**src/rtl/smss_sbox_scheduler.sv**
```systemverilog
// Two-port round-robin arbiter and word sequencer for a shared 6-bit S-box.
// One block is accepted at a time, streamed one word per cycle, and returned with its tag.
module smss_sbox_scheduler #(
  parameter int NWORDS = 6,
  parameter int TAGW   = 2,
  localparam int W     = 6 * NWORDS
) (
  input  logic            clk,
  input  logic            rst_n,
  input  logic            req0_valid,
  output logic            req0_ready,
  input  logic [W-1:0]    req0_data,
  input  logic [TAGW-1:0] req0_tag,
  input  logic            req1_valid,
  output logic            req1_ready,
  input  logic [W-1:0]    req1_data,
  input  logic [TAGW-1:0] req1_tag,
  output logic            rsp_valid,
  input  logic            rsp_ready,
  output logic [W-1:0]    rsp_data,
  output logic [TAGW-1:0] rsp_tag,
  output logic            rsp_src,
  output logic [5:0]      sbox_x,
  input  logic [5:0]      sbox_y,
  output logic            sbox_en,
  output logic            busy
);
  localparam int IDXW = (NWORDS > 1) ? $clog2(NWORDS) : 1;

  typedef enum logic [1:0] {IDLE, RUN, RESP} state_t;

  state_t                 r_state;
  logic                   r_last, r_src, r_sbox_en, r_rsp_valid;
  logic [TAGW-1:0]        r_tag;
  logic [IDXW-1:0]        r_idx;
  logic [5:0]             r_sbox_x;
  logic [NWORDS-1:0][5:0] r_data, r_res;

  logic                   w_idle, w_sel1, w_rdy0, w_rdy1, w_acc, w_last_word;
  logic [NWORDS-1:0][5:0] w_in;
  logic [IDXW-1:0]        w_nidx;

  // Tie goes to whichever port was not served last.
  assign w_idle      = (r_state == IDLE);
  assign w_sel1      = req1_valid & (~req0_valid | ~r_last);
  assign w_rdy1      = rst_n & w_idle & w_sel1;
  assign w_rdy0      = rst_n & w_idle & req0_valid & ~w_sel1;
  assign w_acc       = w_rdy0 | w_rdy1;
  assign w_in        = w_sel1 ? req1_data : req0_data;
  assign w_last_word = (r_idx == IDXW'(NWORDS - 1));
  assign w_nidx      = r_idx + IDXW'(1);

  always_ff @(posedge clk) begin
    if (!rst_n) begin
      r_state     <= IDLE;
      r_last      <= 1'b1;
      r_src       <= 1'b0;
      r_tag       <= '0;
      r_idx       <= '0;
      r_sbox_x    <= '0;
      r_sbox_en   <= 1'b0;
      r_rsp_valid <= 1'b0;
      r_data      <= '0;
      r_res       <= '0;
    end else begin
      case (r_state)
        IDLE: if (w_acc) begin
          r_data    <= w_in;
          r_tag     <= w_sel1 ? req1_tag : req0_tag;
          r_src     <= w_sel1;
          r_last    <= w_sel1;
          r_idx     <= '0;
          r_sbox_x  <= w_in[0];
          r_sbox_en <= 1'b1;
          r_state   <= RUN;
        end
        RUN: begin
          // sbox_y is the image of the word presented this cycle.
          r_res[r_idx] <= sbox_y;
          if (!w_last_word) begin
            r_idx    <= w_nidx;
            r_sbox_x <= r_data[w_nidx];
          end else begin
            r_sbox_x    <= '0;
            r_sbox_en   <= 1'b0;
            r_rsp_valid <= 1'b1;
            r_state     <= RESP;
          end
        end
        RESP: if (rsp_ready) begin
          r_rsp_valid <= 1'b0;
          r_state     <= IDLE;
        end
        default: r_state <= IDLE;
      endcase
    end
  end

  assign req0_ready = w_rdy0;
  assign req1_ready = w_rdy1;
  assign rsp_valid  = r_rsp_valid;
  assign rsp_data   = r_res;
  assign rsp_tag    = r_tag;
  assign rsp_src    = r_src;
  assign sbox_x     = r_sbox_x;
  assign sbox_en    = r_sbox_en;
  assign busy       = ~w_idle;
endmodule

```
**config.mk**
```make
export PLATFORM = ihp-sg13g2
export DESIGN_NAME = smss_sbox_scheduler
export DESIGN_NICKNAME = d
export VERILOG_FILES = /design/src/rtl/smss_sbox_scheduler.sv
export SDC_FILE = /design/constraint.sdc
export NUM_CORES = 1
export LEC_CHECK = 0
export BUFFER_PORTS_ARGS = -buffer_cell sg13g2_buf_2
export CORE_UTILIZATION = 54
export CTS_CLUSTER_SIZE = 4
export DETAILED_ROUTE_END_ITERATION = 10
export GPL_ROUTABILITY_DRIVEN = 0
export HOLD_SLACK_MARGIN = 0.06
export MAX_ROUTING_LAYER = Metal4
export PLACE_DENSITY = 0.82
export SETUP_SLACK_MARGIN = 0.5
export SYNTH_ARGS = -nofsm -noshare
export SYNTH_HDL_FRONTEND = slang
export SYNTH_SLANG_ARGS = --single-unit
```
**constraint.sdc**
```tcl
create_clock -name clk -period 1.3 [get_ports clk]
set_input_delay 0.26 -clock clk [delete_from_list [all_inputs] [get_ports clk]]
set_output_delay 0.26 -clock clk [all_outputs]
set_load 0.005 [all_outputs]
```
==> impl_metrics.tcl, run 1 <==
set metrics [dict create \
    wl_metal4_um 3520 \
    pin_count 137 \
    wl_metal3_um 10400 \
    vias 5631 \
    setup_ws_ns 0.0338 \
    ir_worst_vdd_v 0.00581 \
    cap_viol_max_count 0 \
    ys_ff_latch 89 \
    p_per_area_mw_per_mm2 526 \
    drcViolationCount 0 \
    yosys.area.top_type "dfrbpq_1" \
    combPwrFrac_pct 20.2 \
    fin_tns_setup_ns 0 \
    setup_viol 0 \
    dieHeight_um 164 \
    final.min_clock_period_ns 1.27 \
    tightestPinTransition_ns 0.253 \
    critPathMaxStageDelay_ns 0.22 \
    hp-class "in -> reg" \
    yosys-top-cells-count "dfrbpq_1 (89), nor2_1 (78), a21oi_1 (53), nand2_1 (51), mux2_1 (42)" \
    wl_per_cell_um 31.1 \
    switching_power_mw 1.59 \
    gr-total-overflow 0 \
    ant_nets 0 \
    dp_hpwl_um 15200 \
    clock.fmax_ghz 0.790 \
    path_cells "buf_1, buf_2, buf_8, buf_8, nor2b_2, and3_2, buf_8, nand2_2, a21oi_1" \
    synth_area_per_cell_um2 17.6 \
    crit_family "buffers and inverters" \
    relSlewSlack_pct 89.9 \
    placed_cells 757 \
    cts_root_buf "buf_4" \
    cts_made_buffers 17 \
    port_buffers 136 \
    pwr-share-seq_pct 54.9 \
    period_share_pct 97.4 \
    syn_inst 511 \
    synth_area_leaders "dfrbpq_1 (49%), mux2_1 (8.5%), nor2_1 (6.3%)" \
    wl_metal2_um 14700 \
    rows 33 \
    internal_power_mw 5.75 \
    power_leakage_nw 288 \
    cts_tree "done" \
    dieWidth_um 164 \
    clock-sinks 89 \
    worstSetupStartpointType "register" \
    via_per_inst 6.13 \
    worstPathRequired_ns 1.49 \
    netlist_area_mm2 0.00897 \
    worstPathArrival_ns 1.46 \
    finalNetCount 992 \
    crit_path_end_kind "register" \
    drt-initial-drc-count 633 \
    violations "max-fanout violations" \
    start_util_pct 55.9 \
    antenna_found_initial 0 \
    areaGrowthSynthToFinish_pct 55.5 \
    ys_warn_count 1 \
    routed_wl_um 28600 \
    dr.pass1.iters 5 \
    htree_levels 4 \
    switching_share_pct 21.7 \
    crit_top_cell "buf_8" \
    yosysMostFrequentCell "dfrbpq_1" \
    hold_viol_final 0 \
    dp_slack_ns -0.105 \
    pwr-share-clk_pct 24.9 \
    antenna_cells 0 \
    slew_viol_final 0 \
    grt_pass1_vias 5115 \
    yosysSeqAreaShare_pct 48.6 \
    critPathBufInv 5 \
    n_tap_cell 0 \
    drive_gt1_share_pct 46.8 \
    final_util_pct 87.0 \
    synth_ff_type "dfrbpq_1" \
    yosys.area.top_type_share_pct 48.6 \
    crit_type "reg -> reg" \
    post-route-cell-area_mm2 0.0140 \
    track_usage_pct 16.5 \
    stdcell_count 918 \
    skew_ns 0.00834 \
    cpMaxStageDelayCell "and3_2" \
    core-area_mm2 0.0160 \
    synth_cell_type_count 34 \
    placed_cell_area_mm2 0.0109 \
    grt_start_max_net_pins 17 \
    status "finished with violations" \
    insertion_delay_ns 0.35 \
    drv_fanout 1 \
    grt_first_pass_wirelength_um 36200 \
    cts_buffer_depth 2 \
    path_max_fanout 5 \
    clkSlewWorstSetupHoldPaths_ns 0.04 \
    grt_setup_unrepaired "true" \
    dieArea_mm2 0.0269 \
]
==> worst paths after layout <==
| check | start | to | slack, ns | cells after the start |
|---|---|---|---|---|
| worst max-delay path | r_state[1]$_SDFFE_PN0P_ | rsp_data[23]$_SDFFE_PN0P_ | 0.03 | 9 |
| worst min-delay path | sbox_y[3] | rsp_data[21]$_SDFFE_PN0P_ | 0.16 | 3 |
| worst max register to register | r_state[1]$_SDFFE_PN0P_ | rsp_data[23]$_SDFFE_PN0P_ | 0.03 | 9 |
| worst min register to register | r_data[5]$_SDFFE_PN0P_ | r_data[5]$_SDFFE_PN0P_ | 0.32 | 2 |
==> worst register-to-register path, stage by stage (launching register included) <==
cell      delay (ns)
dfrbpq_2        0.20
buf_1           0.07
buf_2           0.08
buf_8           0.08
buf_8           0.07
nor2b_2         0.09
and3_2          0.22
buf_8           0.11
nand2_2         0.06
a21oi_1         0.13
==> state kept, by name, indices dropped and copies added, names as in the netlist, 2 cells and up <==
register / flops
rsp_data: 36
sbox_x: 6
r_data: 36
r_idx: 3
r_state: 2
rsp_tag: 2
==> cell usage in the layout (no fill, tap or decap), types with 25 or more instances in the layout <==
cell type  Yosys  routed
buf_8         13      58
buf_1         11     125
buf_2         11     155
tiehi          1      89
nor2_2         2      58
nor3_2        18      32
nand2b_1      36      33
nand2_2        3      40
a21oi_1       53      29
dfrbpq_1      89      64
mux2_1        42      40
a21oi_2        1      25
dfrbpq_2       0      25
==> cells by family after synthesis <==
family | count (synthesis) | synth area share, %
and+or+nand+nor | 237 | 23.5
DFF | 89 | 48.6
AOI/OAI and AO/OA | 87 | 9.14
buffers and inverters | 52 | 8.92
muxes | 45 | 9.77
other | 1 | 0.0809
==> through the flow <==
step / power, mW / hold slack [ns]
2_1_floorplan: 4.68 / 0.278
3_3_place_gp: 4.88 / 0.284
3_5_place_dp: 4.92 / 0.287
4_1_cts: 6.97 / 0.142
5_1_grt: 7.53 / 0.142
6_report: 7.34 / 0.160
==> power groups by stage <==
stage / sequential, mW / clock (mW) / combinational (mW)
5_1_grt: 4.03 / 1.93 / 1.57
3_3_place_gp: 4.04 / 0 / 0.843
6_report: 4.03 / 1.82 / 1.49
3_5_place_dp: 4.04 / 0 / 0.874
4_1_cts: 4.01 / 1.76 / 1.20
2_1_floorplan: 4.01 / 0 / 0.671
==> layer usage <==
metal,track usage [%],share of wire [%],up-vias
Metal1,-,-,2515
Metal2,33.0,51,2611
Metal3,16.3,36,505
Metal4,0.374,12,0
Metal5,-,0,-
==> what timing repair did <==
action | 4_1_cts | 5_1_grt
hold buffers | 0 | 0
setup buffers | 91 | 38
cloned | 0 | 0
pin swaps | 40 | 52
gates resized for setup | 153 | 105
setup endpoints to repair | 137 | 139
==> area by class of cell <==
cell class	instances	area [µm²]
multi-input combinational	369	4400
clock inverter	7	38.1
fill	444	2090
clock buffer	25	450
sequential	89	4410
inverter	7	79.8
timing repair buffer	332	3940
tie	89	646
Power figures use the tool's default switching activity.
==> inputs of run 2 (changes only) <==
- ABC_AREA: not set -> 1
- PLACE_DENSITY: 0.82 -> 0.83
==> run 2 against run 1 <==
  * The flow finishes with violations (max-fanout violations, negative setup slack)
  * Non-clock buffer count grew 15
  * First-iteration DRC count shrank 21%
  * Maximum frequency shrank 8.2%
  * Flip-flop and latch count is the same
  * Register-to-register slack lost 0.11 ns
  * Cell area shrank 7.6%
  * Synthesized cell count grew 7.2%
  * Worst setup slack lost 0.11 ns
  * Synthesized area shrank 6.9%
  * Clock skew shrank 0.0034 ns
  * Critical endpoint is now r_last$_SDFFE_PN1P_
  * Largest cell class unchanged
==> impl_metrics.tcl, run 2 <==
set metrics [dict create \
    status "finished with violations" \
    violations "max-fanout violations, negative setup slack" \
    rr_startpoint "r_state[0]$_SDFFE_PN0P_" \
    crit_end "r_last$_SDFFE_PN1P_" \
    port_buffers 136 \
    pin_count 137 \
    cts_tree "done" \
    hold_ws_ns 0.117 \
    crit_type "reg -> reg" \
    wl_per_cell_um 26.8 \
    synth_ff_type "dfrbpq_1" \
    ys_ff_latch 89 \
    dp_hpwl_um 15100 \
    cts_buffer_depth 2 \
    dieHeight_um 159 \
    r2r_cells 14 \
    drcViolationCount 0 \
    hold_viol_final 0 \
    insertion_delay_ns 0.34 \
    yosys.area.top_type "dfrbpq_1" \
    grt_start_max_net_pins 17 \
    areaGrowthSynthToFinish_pct 54.4 \
    antenna_cells 0 \
    crit_family "buffers and inverters" \
    grt_first_pass_wirelength_um 34700 \
    cpMaxStageDelayCell "dfrbpq_2" \
    drt-initial-drc-count 497 \
    cts_made_buffers 17 \
    netlist_area_mm2 0.00835 \
    synth_area_leaders "dfrbpq_1 (52%), a21oi_1 (13%), o21ai_1 (9.5%)" \
    hold_path.startpoint "rst_n" \
    hp-class "in -> reg" \
    start_util_pct 55.8 \
    worstSetupStartpointType "register" \
    final.min_clock_period_ns 1.38 \
    yosys.area.top_type_share_pct 52.2 \
    wl_metal3_um 10100 \
    yosysSeqAreaShare_pct 52.2 \
    setup_viol 8 \
    setup_ws_ns -0.0797 \
    gr-total-overflow 0 \
    r2r_setup_slack_ns -0.08 \
    final_cell_mix "buf_2 (158), buf_1 (149), a21oi_1 (98), tiehi (89), o21ai_1 (87)" \
    finalNetCount 1044 \
    layout_commonest_cell "buf_2" \
    crit_start "r_state[0]$_SDFFE_PN0P_" \
    r2r-end "r_last$_SDFFE_PN1P_" \
    dieWidth_um 159 \
    clkSlewWorstSetupHoldPaths_ns 0.04 \
    skew_ns 0.00490 \
    syn_inst 548 \
    clock.fmax_ghz 0.725 \
    path_max_fanout 3 \
    wl_metal2_um 13200 \
    worstSetupPathDepth 14 \
    wl_metal4_um 2650 \
    hold_buffers 0 \
    stdcell_count 970 \
    drv_fanout 1 \
    core-area_mm2 0.0150 \
    crit_path_end_kind "register" \
    slew_viol_final 0 \
    dr.pass1.iters 4 \
    placed_cells 800 \
    drive_gt1_share_pct 31.1 \
    grt_setup_unrepaired "true" \
    grt_pass1_vias 5166 \
    synth_cell_type_count 24 \
    n_tap_cell 0 \
    power_leakage_nw 261 \
    relSlewSlack_pct 91.9 \
    ir_worst_vdd_v 0.0186 \
    cts_root_buf "buf_4" \
    track_usage_pct 16.4 \
    crit_top_cell "buf_1" \
    ant_nets 0 \
    antenna_found_initial 0 \
    worstPathRequired_ns 1.50 \
    routed_wl_um 26000 \
    htree_levels 4 \
    period_share_pct 106 \
    vias 5625 \
    rows 32 \
    path_cells "inv_8, nand2_2, nor2_2, nand2_2, buf_1, buf_1, buf_2, buf_2, buf_1, buf_1, buf_1, buf_1, nand2_2, nand3_1" \
    ys_warn_count 1 \
    p_per_area_mw_per_mm2 568 \
    via_per_inst 5.80 \
    cap_viol_max_count 0 \
    synth_area_per_cell_um2 15.2 \
    worstPathArrival_ns 1.58 \
    critPathMaxStageDelay_ns 0.22 \
    dieArea_mm2 0.0254 \
    tightestPinTransition_ns 0.204 \
    yosysMostFrequentCell "a21oi_1" \
    critPathBufInv 9 \
    fin_tns_setup_ns -0.184 \
    yosys-top-cells-count "a21oi_1 (116), dfrbpq_1 (89), o21ai_1 (87), inv_1 (51), nand2_1 (41)" \
    clock-sinks 89 \
]
## run 2: layout make-up
cell class / count / area (µm²)
Clock buffer: 25 / 450
Clock inverter: 7 / 38.1
Fill cell: 471 / 2080
Inverter: 54 / 348
Multi-Input combinational cell: 359 / 3360
Sequential cell: 89 / 4400
Tie cell: 89 / 646
Timing Repair Buffer: 347 / 3660
## run 2: stage by stage
step	utilization [%]	setup slack [ns]	instance area (µm²)	power [mW]
after global routing	86.1	-0.118	12900	7.55
after global placement	69.9	0.0988	10500	5.00
after CTS	81.6	0.136	12200	7.04
final	86.1	-0.0797	12900	7.33
after floorplan	-	0.260	9240	4.73
after detailed placement	70.0	0.00748	10500	5.04
## run 2: worst min-delay path by stage
stage	endpoint	slack, ns	cells after the start
6_report	sbox_x[5]$_SDFFE_PN0P_	0.12	3
3_5_place_dp	rsp_data[18]$_SDFFE_PN0P_	0.28	2
5_1_grt	r_data[23]$_SDFFE_PN0P_	0.1	3
2_1_floorplan	rsp_data[12]$_SDFFE_PN0P_	0.27	2
4_1_cts	rsp_valid$_SDFFE_PN0P_	0.11	3
3_3_place_gp	rsp_data[26]$_SDFFE_PN0P_	0.28	2
## run 2: repair_timing
action / 4_1_cts / 5_1_grt
pin swaps: 26 / 13
endpoints found under the setup margin: 137 / 139
gates resized for setup: 76 / 66
setup buffers: 103 / 35
## run 2: worst reg2reg max path: stages, from the launching register on
cell and delay (ns):
dfrbpq_2 0.22, inv_8 0.03, nand2_2 0.05, nor2_2 0.10, nand2_2 0.10, buf_1 0.09
buf_1 0.09, buf_2 0.08, buf_2 0.08, buf_1 0.07, buf_1 0.06, buf_1 0.07
buf_1 0.07, nand2_2 0.03, nand3_1 0.10
## run 2: per-layer routing
metal	vias up	global-route usage [%]	part of all wire (%)
Metal5	-	-	0
Metal4	0	0.675	10
Metal3	403	16.5	39
Metal2	2589	32.0	51
Metal1	2633	-	-
## run 2: kinds of logic after synthesis
family	count (synthesis)	share of synthesized area, %
AO/OA/AOI/OAI	214	23.5
AND/OR/NAND/NOR	145	14.7
buffers and inverters	99	9.49
flip-flops	89	52.2
other	1	0.0869
## run 2: power breakdown
group / internal, mW / switching (mW)
Clock: 1.02 / 0.761
Sequential: 4.02 / 0.112
Combinational: 0.722 / 0.701
Total: 5.76 / 1.57
==> inputs of run 3 (changes only) <==
- CORE_UTILIZATION: 54 -> 50
- PLACE_DENSITY: 0.83 -> 0.77
- REMOVE_ABC_BUFFERS: not set -> 1
- SLEW_MARGIN: not set -> 5
==> run 3 against run 2 <==
  * The flow finishes with violations (max-fanout violations)
  * Critical path depth is 8 lower
  * Flip-flop and latch count stayed put
  * Global-route usage is 2.0 points lower
  * Worst setup slack better by 0.19 ns
  * Cell count is 3.9% lower
  * Critical path type is now reg -> out
  * Critical endpoint is now req0_ready
  * Highest routed layer unchanged
==> impl_metrics.tcl, run 3 (synthesis results as in run 2) <==
set metrics [dict create \
    power_leakage_nw 338 \
    tightestPinTransition_ns 0.196 \
    period_share_pct 91.6 \
    final.min_clock_period_ns 1.19 \
    rr_startpoint "r_state[0]$_SDFFE_PN0P_" \
    antenna_found_initial 0 \
    via_per_inst 5.24 \
    cts_made_buffers 17 \
    placed_cells 799 \
    status "finished with violations" \
    insertion_delay_ns 0.33 \
    n_tap_cell 0 \
    wl_metal3_um 8580 \
    worstSetupStartpointType "register" \
    r2r_cells 12 \
    skew_ns 0.00537 \
    relSlewSlack_pct 92.2 \
    placed_cell_area_mm2 0.0103 \
    grt_start_max_net_pins 17 \
    path_max_fanout 3 \
    routed_wl_um 21000 \
    antenna_cells 0 \
    r2r_setup_slack_ns 0.12 \
    dieHeight_um 164 \
    cts_tree "done" \
    hold_ws_ns 0.136 \
    pin_count 137 \
    ir_worst_vdd_v 0.00605 \
    cap_viol_max_count 0 \
    wl_metal2_um 11400 \
    drive_gt1_share_pct 28.6 \
    r2r-end "sbox_x[4]$_SDFFE_PN0P_" \
    violations "max-fanout violations" \
    crit_type "reg -> out" \
    grt_setup_unrepaired "true" \
    wl_metal4_um 1060 \
    cts_buffer_depth 2 \
    hold_path.startpoint "req0_data[30]" \
    core-area_mm2 0.0160 \
    p_per_area_mw_per_mm2 572 \
    drcViolationCount 0 \
    whs_path_depth 3 \
    clock.fmax_ghz 0.839 \
    setup_viol 0 \
    hp-class "in -> reg" \
    hold_viol_final 0 \
    dr.pass1.iters 4 \
    gr-total-overflow 0 \
    dp_hpwl_um 15200 \
    hold_buffers 0 \
    worstPathRequired_ns 1.04 \
    fillers 686 \
    grt_first_pass_wirelength_um 31800 \
    drt-initial-drc-count 310 \
    crit_path_end_kind "primary output" \
    stdcell_count 932 \
    hold_end "r_data[30]$_SDFFE_PN0P_" \
    layout_commonest_cell "buf_2" \
    drv_fanout 1 \
    areaGrowthSynthToFinish_pct 47.0 \
    clkSlewWorstSetupHoldPaths_ns 0.04 \
    dieArea_mm2 0.0270 \
    htree_levels 4 \
    start_util_pct 52.0 \
    port_buffers 136 \
    track_usage_pct 14.4 \
    worstPathArrival_ns 0.93 \
    final_util_pct 76.5 \
    post-route-cell-area_mm2 0.0123 \
    finalNetCount 1014 \
    ant_nets 0 \
    grt_pass1_vias 4929 \
    slew_viol_final 0 \
    clock-sinks 89 \
    cts_root_buf "buf_4" \
    dieWidth_um 164 \
    wl_per_cell_um 22.6 \
    final_cell_mix "buf_2 (153), buf_1 (132), a21oi_1 (113), tiehi (89), o21ai_1 (87)" \
    vias 4883 \
    rows 33 \
]
## run 3: critical path, cell delays in order (launching register included)
cell and delay [ns]:
dfrbpq_2 0.21, inv_8 0.03, nand2_2 0.06, nor2_2 0.09, nand2_2 0.08, nor2_2 0.05, buf_2 0.08
## run 3: per-stage QoR
step | setup TNS, ns | setup WS [ns] | total power, mW
2_1_floorplan | -28.43 | -0.751 | 4.56
3_3_place_gp | 0 | 0.0722 | 4.98
3_5_place_dp | 0 | 0.0212 | 5.01
4_1_cts | 0 | 0.0915 | 6.98
5_1_grt | 0 | 0.0194 | 7.28
6_report | 0 | 0.109 | 7.02
## run 3: timing repair
action	in CTS	in global routing
setup buffers	82	27
pin swaps	20	9
setup endpoints to repair	137	139
resized for setup	104	20
## run 3: area by class of cell
type | instances | area (µm²) | share of cell area (%)
tie | 89 | 646 | 5.26
inverter | 54 | 337 | 2.75
clock inverter | 7 | 38.1 | 0.310
multi-input combinational | 359 | 3270 | 26.6
clock buffer | 17 | 392 | 3.19
timing repair buffer | 317 | 3190 | 26.0
sequential | 89 | 4410 | 35.9
## run 3: power breakdown
group,internal [mW],switching [mW]
sequential,4.02,0.0983
combinational,0.649,0.615
clock,0.944,0.694
total,5.62,1.41
## run 3: worst max path at each step
stage | startpoint | depth (start not counted) | end
6_report | r_state[0]$_SDFFE_PN0P_ | 6 | req0_ready
5_1_grt | r_state[0]$_SDFFE_PN0P_ | 6 | req0_ready
4_1_cts | r_state[0]$_SDFFE_PN0P_ | 6 | req0_ready
3_5_place_dp | rst_n | 9 | r_data[32]$_SDFFE_PN0P_
3_3_place_gp | rst_n | 9 | r_data[32]$_SDFFE_PN0P_
2_1_floorplan | req0_valid | 8 | sbox_x[5]$_SDFFE_PN0P_
## run 3: routing by layer
metal / vias up / track usage [%] / share of wire (%)
Metal1: 2573 / - / -
Metal2: 2148 / 27.8 / 54
Metal4: 0 / 0.289 / 5.0
Metal5: - / - / 0
Metal3: 162 / 15.0 / 41
